`config.mk`:
```
export PLATFORM = asap7
export DESIGN_NAME = multi_data_sync
export DESIGN_NICKNAME = d
export VERILOG_FILES = /design/src/rtl/multi_data_sync.sv
export SDC_FILE = /design/constraint.sdc
export NUM_CORES = 1
export LEC_CHECK = 0
export BUFFER_PORTS_ARGS = -buffer_cell BUFx4_ASAP7_75t_R
export CORE_MARGIN = 0.5
export CORE_UTILIZATION = 35
export CORNER = BC
export CTS_CLUSTER_DIAMETER = 10
export DETAILED_ROUTE_END_ITERATION = 16
export HOLD_SLACK_MARGIN = 5.0
export PLACE_DENSITY = 0.68
export SKIP_LAST_GASP = 1
export SLEW_MARGIN = 20
export SYNTH_ARGS = -nofsm -noshare
export SYNTH_HDL_FRONTEND = slang
export SYNTH_SLANG_ARGS = --single-unit
```
`constraint.sdc`:
```
# times in ps, capacitances in fF
create_clock -name CLK -period 260 [get_ports CLK]
set_clock_uncertainty 15 [all_clocks]
set_input_delay 26 -clock CLK [delete_from_list [all_inputs] [get_ports CLK]]
set_output_delay 26 -clock CLK [all_outputs]
set_load 5 [all_outputs]
```
`src/rtl/multi_data_sync.sv`:
```
// Multi-channel bus synchroniser: each channel syncs its enable/toggle qualifier,
// captures its source bus on the detected event and tracks valid/ack/overrun.
module multi_data_sync #(
  parameter int NUM_STAGES  = 2,
  parameter int BUS_WIDTH   = 8,
  parameter int NUM_CH      = 4,
  parameter int TOGGLE_MODE = 0
) (
  input  logic                          CLK,
  input  logic                          RST,
  input  logic [NUM_CH*BUS_WIDTH-1:0]   unsync_bus,
  input  logic [NUM_CH-1:0]             bus_enable,
  input  logic [NUM_CH-1:0]             sync_ack,
  input  logic [NUM_CH-1:0]             overrun_clr,
  output logic [NUM_CH*BUS_WIDTH-1:0]   sync_bus,
  output logic [NUM_CH-1:0]             enable_pulse,
  output logic [NUM_CH-1:0]             sync_valid,
  output logic [NUM_CH-1:0]             overrun
);

  for (genvar c = 0; c < NUM_CH; c++) begin : g_ch
    logic [NUM_STAGES-1:0] sync_ff;
    logic                  prev;
    logic                  sync_last;
    logic                  evt;
    logic [BUS_WIDTH-1:0]  data_q;
    logic                  pulse_q;
    logic                  valid_q;
    logic                  ovr_q;

    assign sync_last = sync_ff[NUM_STAGES-1];
    assign evt       = (TOGGLE_MODE != 0) ? (sync_last ^ prev) : (sync_last & ~prev);

    always_ff @(posedge CLK) begin
      if (RST) begin
        sync_ff <= '0;
        prev    <= 1'b0;
      end else begin
        sync_ff <= {sync_ff[NUM_STAGES-2:0], bus_enable[c]};
        prev    <= sync_last;
      end
    end

    // A simultaneous ack keeps valid set and suppresses overrun; a new overrun beats its clear.
    always_ff @(posedge CLK) begin
      if (RST) begin
        data_q  <= '0;
        pulse_q <= 1'b0;
        valid_q <= 1'b0;
        ovr_q   <= 1'b0;
      end else begin
        pulse_q <= evt;
        if (evt) begin
          data_q <= unsync_bus[c*BUS_WIDTH +: BUS_WIDTH];
        end
        if (evt) begin
          valid_q <= 1'b1;
        end else if (sync_ack[c]) begin
          valid_q <= 1'b0;
        end
        if (evt && valid_q && !sync_ack[c]) begin
          ovr_q <= 1'b1;
        end else if (overrun_clr[c]) begin
          ovr_q <= 1'b0;
        end
      end
    end

    assign sync_bus[c*BUS_WIDTH +: BUS_WIDTH] = data_q;
    assign enable_pulse[c]                    = pulse_q;
    assign sync_valid[c]                      = valid_q;
    assign overrun[c]                         = ovr_q;
  end

endmodule

```
; Word level (Yosys, flattened, before mapping)
; Cells that the tools add are included.
[op_classes]
n_reduce_logical = 20
muxes = 16
n_bitwise = 8
[ops]
columns = cell, n
row1 = 1-bit 2-to-1 mux, 16
row2 = 2-bit nonzero test, 8
row3 = 1-bit logical AND, 8
row4 = 1-bit bitwise AND, 4
row5 = 1-bit zero test, 4
row6 = 1-bit NOT, 4
[totals]
regBits = 56
inputBits = 46
elab_cells = 68
output_inout_bits = 44

; Longest topological paths before layout
; Gate-level depths: netlist of the first run.
[logic_depth]
ltp_word = 5
depth_mapped = 5
mapped_depth_nobuf = 3

; Worst setup path after synthesis of the first run
; Ideal clock, no wire load.
[synth_timing]
path_kind = register -> register
startpoint = register g_ch[3].prev
endpoint = register g_ch[3].data_q[0]
required_ps = 234.9
path_stages_with_launch = 4
arrival_time_ps = 111.2
slack_ps = 123.7
setup_ps = 10.1
n_path_buf = 0
path_cell_list = DFFHQNx1 -> INVx1 -> OR3x1 -> OA211x2
[synth_via]
elab_chain_cells = 2
[synth_lines]
columns = item, line
row1 = "start, declared", 23  ; logic prev;
row2 = "start signal, assigned", 40  ; prev <= sync_last;
row3 = 1-bit NOT, 32  ; assign evt = (TOGGLE_MODE != 0) ? (sync_last ^ prev) : (sync_last & ~prev);
row4 = 1-bit bitwise AND, 32
row5 = "end signal, assigned", 54  ; data_q <= unsync_bus[c*BUS_WIDTH +: BUS_WIDTH];
row6 = "end, declared", 26  ; logic [BUS_WIDTH-1:0] data_q;
; Every way passes these cells.
; A chain may end at the register's enable or synchronous reset.

; Worst setup path in the final report of the first run
[layout_timing]
startpoint = register g_ch[1].valid_q
endpoint = output sync_valid[1]
[layout_lines]
columns = item, line
row1 = "start, declared", 28  ; logic valid_q;
row2 = "start signal, assigned", 49  ; valid_q <= 1'b0;
row3 = "start signal, assigned", 57  ; valid_q <= 1'b1;
row4 = "start signal, assigned", 59  ; valid_q <= 1'b0;
row5 = "end, declared", 17  ; output logic [NUM_CH-1:0] sync_valid,
; No word-level cell between the ends.

==> results of run 1 <==
## worst max-delay path, stage by stage (launching register included)
cell      delay [ps]
DFFHQNx1          45
INVx1             12
BUFx4             23
## flip-flops by register name, indices dropped and copies added (netlist names)
signal,cells
g_ch.valid_q,4
g_ch.sync_ff,8
g_ch.ovr_q,4
g_ch.data_q,32
g_ch.pulse_q,4
g_ch.prev,4
## per-stage QoR
stage	area [sq um]	setup WS, ps	hold slack (ps)	std cells	power (uW)
after floorplan	31.6	124	13.2	235	424
after global placement	40.3	108	18.0	372	462
after detailed placement	40.3	108	18.4	372	462
after CTS	43.2	94.8	5.13	412	605
after global routing	43.7	89.8	5.09	419	619
final	43.7	96.7	7.07	419	603
## area by class of cell
| class | instances | area [sq um] |
|---|---|---|
| clock buffers | 7 | 0.510 |
| well taps | 70 | 2.04 |
| repair buffers | 128 | 11.9 |
| clock inverters | 1 | 0.102 |
| multi-input cells | 102 | 10.3 |
| inverters | 55 | 2.51 |
| fillers | 464 | 45.6 |
| flip-flops and latches | 56 | 16.3 |
## path summary, 6_finish.rpt
path / startpoint / to / cells past startpoint
setup / recovery: g_ch[1].valid_q / sync_valid[1] / 2
hold / removal: unsync_bus[12] / g_ch[1].data_q[4] / 3
setup reg to reg: g_ch[0].sync_ff[1] / g_ch[0].ovr_q / 4
hold reg to reg: g_ch[2].sync_ff[0] / g_ch[2].sync_ff[1] / 1
## logic make-up (layout without fill, tap and decap cells)
family | Yosys count | in the layout
AOI/OAI and AO/OA | 40 | 40
buffers and inverters | 77 | 191
DFF | 56 | 56
and+or+nand+nor | 62 | 62
## layer usage
metal  vias up  track usage, %  wire length (um)
M1         967               -                 -
M3         148            12.0               258
M2        1160            13.8               222
M5           0            1.83                19
M7           -               0                 0
M6           0               0                 0
M4          44            2.43                48
## power by group through the flow
stage               clock network [uW]  registers (uW)  logic, uW
finish                             141             348        114
global route                       152             349        118
global placement                     0             360        102
floorplan                            0             357       66.7
detailed placement                   0             360        102
CTS                                145             348        112
## cells in the final DEF, fill, tap and decap left out, drive strengths merged
master / n
INV: 56
AND3: 7
OA211: 32
DFFHQN: 56
OR3: 32
BUF: 135
AO33: 1
AND2: 8
OA21: 7
NOR2: 15
==> flow_summary_export.csv, run 1 <==
group,metric,value,unit
logic_synthesis,netlist_instances,235,
sta,fmax,6130,MHz
clock_tree,cts_max_level,2,
sta,tightest_slew,57.8,ps
sta,rsz0062_at_grt,"no",
pwr,power_switching,158,uW
logic_synthesis,synth_nets,281,
detailed_routing,drc,0,
finish,fin_util,49.0,%
clock_tree,postCtsHoldBufs,32,
pwr,seqPwrFrac,57.7,%
finish,nNetsFinal,394,
grt,grt_pass1_wl,891,um
placed_design,port_buffers,89,
pwr,swShare,26.1,%
hold_path,min_path_type,"in -> reg",
logic_synthesis,synth_top_area_share,51.7,%
detailed_routing,ant_nets,0,
detailed_routing,wl_per_cell,1.31,um
logic_synthesis,yosys_warnings,1,
critical_path,end_kind,"output port",
clock_tree,clkLatencyLatePin,42,ps
logic_synthesis,synth.avg_cell_area,0.135,sq um
flow_run,max_cap_viol_count,0,
sta,slew_viol_final,0,
critical_path,critical_path_class,"reg -> out",
floorplan,io_pins,90,
critical_path,regToRegSetupSlack,103,ps
clock_tree,cts_sinks,56,
sta,post-route-period-util,62.8,%
clock_tree,cts.repair.resized,0,
critical_path,required,219,ps
finish,syn_to_final_growth,38.3,%
sta,min_period,163,ps
critical_path,cp-start-kind,"register",
logic_synthesis,synth.largest_area_cell,"DFFHQNx1",
pwr,vdd_drop_max,0.00413,V
logic_synthesis,synth_commonest_cells,"DFFHQNx1, INVx1, OA211x2, OR3x1, NOR2x1",
finish,drive_above_1_share,53.3,%
placed_design,hpwl,388,um
clock_tree,clk_pin_slew,36,ps
grt,grt_max_degree,49,
logic_synthesis,synth_flop_cell,"DFFHQNx1",
logic_synthesis,synthTopCellsByArea,"DFFHQNx1, OA211x2, OR3x1",
detailed_routing,via_count,2319,
clock_tree,clockRootBuffer,"BUFx2",
logic_synthesis,synth_comb_area_leader,"simple AND/OR/NAND/NOR gates",
logic_synthesis,synth.distinct_cells,16,
logic_synthesis,synth_simple_gate_area_share,18.1,%
placed_design,place_congestion,0.502,
logic_synthesis,ys_seq_area_share,51.7,%
logic_synthesis,synth-compound-area-share,14.5,%
detailed_routing,wl,549,um
logic_synthesis,yosys.cell_count.top_type,"DFFHQNx1",
floorplan,core-area,89.3,sq um
floorplan,start_util,35.4,%
floorplan,rows,35,
pwr,power.internal,446,uW
detailed_routing,firstDrtPassIters,4,
run_status,status,"finished clean",
pwr,leakagePower,0.0279,uW
sta,hold_viol,0,
floorplan,die_x,10.5,um
detailed_routing,vias_per_cell,5.53,
sta,max-slew-margin-rel,81.9,%
clock_tree,cts_tree,"built",
clock_tree,clk_path_buf_depth,2,
clock_tree,numCtsBuffers,5,
sta,fin_tns_setup,0,ps
grt,grt_pass1_vias,2193,
pwr,p_per_area,13800,mW/mm^2
critical_path,arrival,122,ps
logic_synthesis,ys_ff_latch,56,
grt,track_usage,6.15,%
detailed_routing,drt_iter0_drc,68,
floorplan,die_h,10.5,um
grt,grt-ovfl-total,0,
floorplan,dieArea,110,sq um
finish,antenna_cells,0,
pwr,combPwrFrac,18.9,%
logic_synthesis,synthAdderAreaFrac,0,%
clock_tree,cts_setup_buffers,0,
logic_synthesis,syn_area,31.6,sq um
sta,setup_viol,0,
critical_path,crit_fanout,2,
logic_synthesis,async_flop_share,0,%
logic_synthesis,synth_xor_area_share,0,%
pwr,pwr-share-clk,23.4,%
Note: power is estimated with default switching activity, not from simulation.
==> run 2: changes to the inputs <==
--- a/config.mk
+++ b/config.mk
@@ -5,6 +5,7 @@
 export SDC_FILE = /design/constraint.sdc
 export NUM_CORES = 1
 export LEC_CHECK = 0
+export ABC_AREA = 1
 export BUFFER_PORTS_ARGS = -buffer_cell BUFx4_ASAP7_75t_R
 export CORE_MARGIN = 0.5
 export CORE_UTILIZATION = 35
@@ -12,7 +13,7 @@
 export CTS_CLUSTER_DIAMETER = 10
 export DETAILED_ROUTE_END_ITERATION = 16
 export HOLD_SLACK_MARGIN = 5.0
-export PLACE_DENSITY = 0.68
+export PLACE_DENSITY = 0.66
 export SKIP_LAST_GASP = 1
 export SLEW_MARGIN = 20
 export SYNTH_ARGS = -nofsm -noshare
==> constraint.sdc (replaced) <==
# times in ps, capacitances in fF
create_clock -name CLK -period 160 [get_ports CLK]
set_clock_uncertainty 15 [all_clocks]
set_input_delay 16 -clock CLK [delete_from_list [all_inputs] [get_ports CLK]]
set_output_delay 16 -clock CLK [all_outputs]
set_load 5 [all_outputs]
==> flow_summary_export.csv, run 2 <==
group,metric,value,unit
logic_synthesis,synth-compound-area-share,21.2,%
pwr,power_switching,291,uW
grt,track_usage,6.77,%
critical_path,required,129,ps
logic_synthesis,synth.avg_cell_area,0.144,sq um
pwr,power,1040,uW
finish,fillers,541,
grt,grt_pass1_vias,2952,
clock_tree,clk_path_buf_depth,2,
sta,setup_viol,0,
logic_synthesis,synth_flop_cell,"DFFHQNx1",
detailed_routing,drc,0,
finish,drive_above_1_share,55.7,%
logic_synthesis,async_flop_share,0,%
run_status,status,"finished clean",
grt,grt-ovfl-total,0,
detailed_routing,via_count,3086,
detailed_routing,drt_iter0_drc,37,
critical_path,crit_fanout,2,
sta,min_period,153,ps
placed_design,place_congestion,0.513,
pwr,seqPwrFrac,53.4,%
sta,post-route-period-util,95.4,%
floorplan,dieArea,136,sq um
critical_path,critical_path_class,"reg -> out",
flow_run,max_cap_viol_count,0,
critical_path,cp-start-kind,"register",
clock_tree,cts_tree,"built",
pwr,pwr-share-clk,22.8,%
pwr,vdd_drop_max,0.00821,V
floorplan,rows,39,
logic_synthesis,synth_commonest_cells,"DFFHQNx1, INVx1, OAI21x1, AOI21x1, NAND3x1",
grt,grt_max_degree,18,
critical_path,end_kind,"output port",
finish,largest_register,"g_ch.data_q",
clock_tree,cts_sinks,56,
pwr,power.internal,752,uW
sta,rsz0062_at_grt,"no",
detailed_routing,wl_per_cell,1.23,um
finish,multi_input_area,16.8,sq um
hold_path,min_path_type,"in -> reg",
placed_design,port_buffers,89,
clock_tree,clk_pin_slew,36,ps
floorplan,io_pins,90,
sta,fmax,6550,MHz
logic_synthesis,synthTopCellsByArea,"DFFHQNx1, NAND3x1, OAI21x1",
detailed_routing,wl,742,um
detailed_routing,ant_nets,0,
logic_synthesis,synth_top_area_share,41.1,%
logic_synthesis,synth_xor_area_share,0,%
pwr,swShare,27.9,%
sta,hold_viol,0,
logic_synthesis,ys_ff_latch,56,
logic_synthesis,synth.largest_area_cell,"DFFHQNx1",
floorplan,start_util,35.6,%
logic_synthesis,ys_seq_area_share,41.1,%
logic_synthesis,synth_simple_gate_area_share,21.2,%
pwr,p_per_area,17000,mW/mm^2
finish,largest_reg_flops,32,
detailed_routing,vias_per_cell,5.11,
placed_design,hpwl,475,um
grt,grt_pass1_wl,1230,um
sta,hold_ws,7.50,ps
finish,regArea,16.3,sq um
logic_synthesis,yosys.cell_count.top_type,"DFFHQNx1",
finish,final_cell_mix,"BUFx2, BUFx4, DFFHQNx1",
clock_tree,cts_setup_buffers,0,
logic_synthesis,netlist_instances,276,
logic_synthesis,synthAdderAreaFrac,0,%
pwr,leakagePower,0.0408,uW
logic_synthesis,synth.distinct_cells,16,
clock_tree,clkLatencyLatePin,44,ps
logic_synthesis,syn_area,39.7,sq um
floorplan,core-area,111,sq um
finish,layout_commonest_cell,"BUFx2",
detailed_routing,firstDrtPassIters,2,
clock_tree,clockRootBuffer,"BUFx2",
sta,slew_viol_final,0,
logic_synthesis,synth_comb_area_leader,"simple AND/OR/NAND/NOR gates",
finish,syn_to_final_growth,54.8,%
floorplan,die_x,11.7,um
sta,fin_tns_setup,0,ps
clock_tree,cts_max_level,2,
pwr,combPwrFrac,23.7,%
logic_synthesis,synth_nets,322,
critical_path,arrival,122,ps
floorplan,die_h,11.7,um
logic_synthesis,yosys_warnings,1,
finish,reg_top3,"g_ch.data_q: 32 flops, g_ch.sync_ff: 8 flops",
finish,antenna_cells,0,
finish,nNetsFinal,572,
clock_tree,numCtsBuffers,5,
sta,tightest_slew,60.5,ps
sta,max-slew-margin-rel,81.1,%
run 2: through the flow:
stage                     utilization (%)  area, sq um  cells  worst slack, ps
after global routing                 55.1         61.5    604             1.18
after CTS                            50.8         56.6    538             3.74
after floorplan                         -         39.7    276             37.1
after detailed placement             43.5         48.5    428             22.9
after global placement               43.5         48.5    428             26.1
final                                55.1         61.5    604             7.35
run 2: layer usage:
layer	wire, um	global-route usage [%]
M3	370	13.6
M2	291	14.8
M4	53	2.78
M6	0	0
M7	0	0
M5	27	1.86
run 2: final timing paths:
| path | startpoint | endpoint | slack (ps) | depth (start not counted) |
|---|---|---|---|---|
| min | bus_enable[0] | g_ch[0].sync_ff[0] | 8 | 5 |
| min reg2reg | g_ch[1].sync_ff[0] | g_ch[1].sync_ff[1] | 18 | 1 |
| max | g_ch[2].ovr_q | overrun[2] | 7 | 2 |
| max reg2reg | g_ch[1].prev | g_ch[1].data_q[4] | 9 | 5 |
run 2: layout make-up:
type / instances / share of cell area, %
multi-input cells: 140 / 27.3
inverters: 53 / 4.58
clock buffers: 7 / 0.973
flip-flops and latches: 56 / 26.6
well taps: 78 / 3.70
repair buffers: 270 / 36.8
run 2: repair_timing:
| action | CTS | global route |
|---|---|---|
| hold buffers | 103 | 66 |
| setup endpoints to repair | 0 | 3 |
| endpoints found under the hold margin | 55 | 36 |
| gates resized for setup | 0 | 1 |
run 2: power by group through the flow:
stage	registers [uW]	logic [uW]	clock network [uW]
4_1_cts	557	219	242
5_1_grt	558	259	256
3_3_place_gp	577	177	0
2_1_floorplan	573	124	0
3_5_place_dp	577	178	0
6_report	557	248	238
run 2: worst max-delay path: stages (launching register included):
cell and delay, ps:
DFFHQNx1 47, INVx1 9, BUFx4 22
run 2: cell families (layout without fill, tap and decap cells):
logic type | Yosys count | after routing
AOI/OAI and AO/OA | 72 | 72
buffers and inverters | 80 | 330
DFF | 56 | 56
and+or+nand+nor | 68 | 68
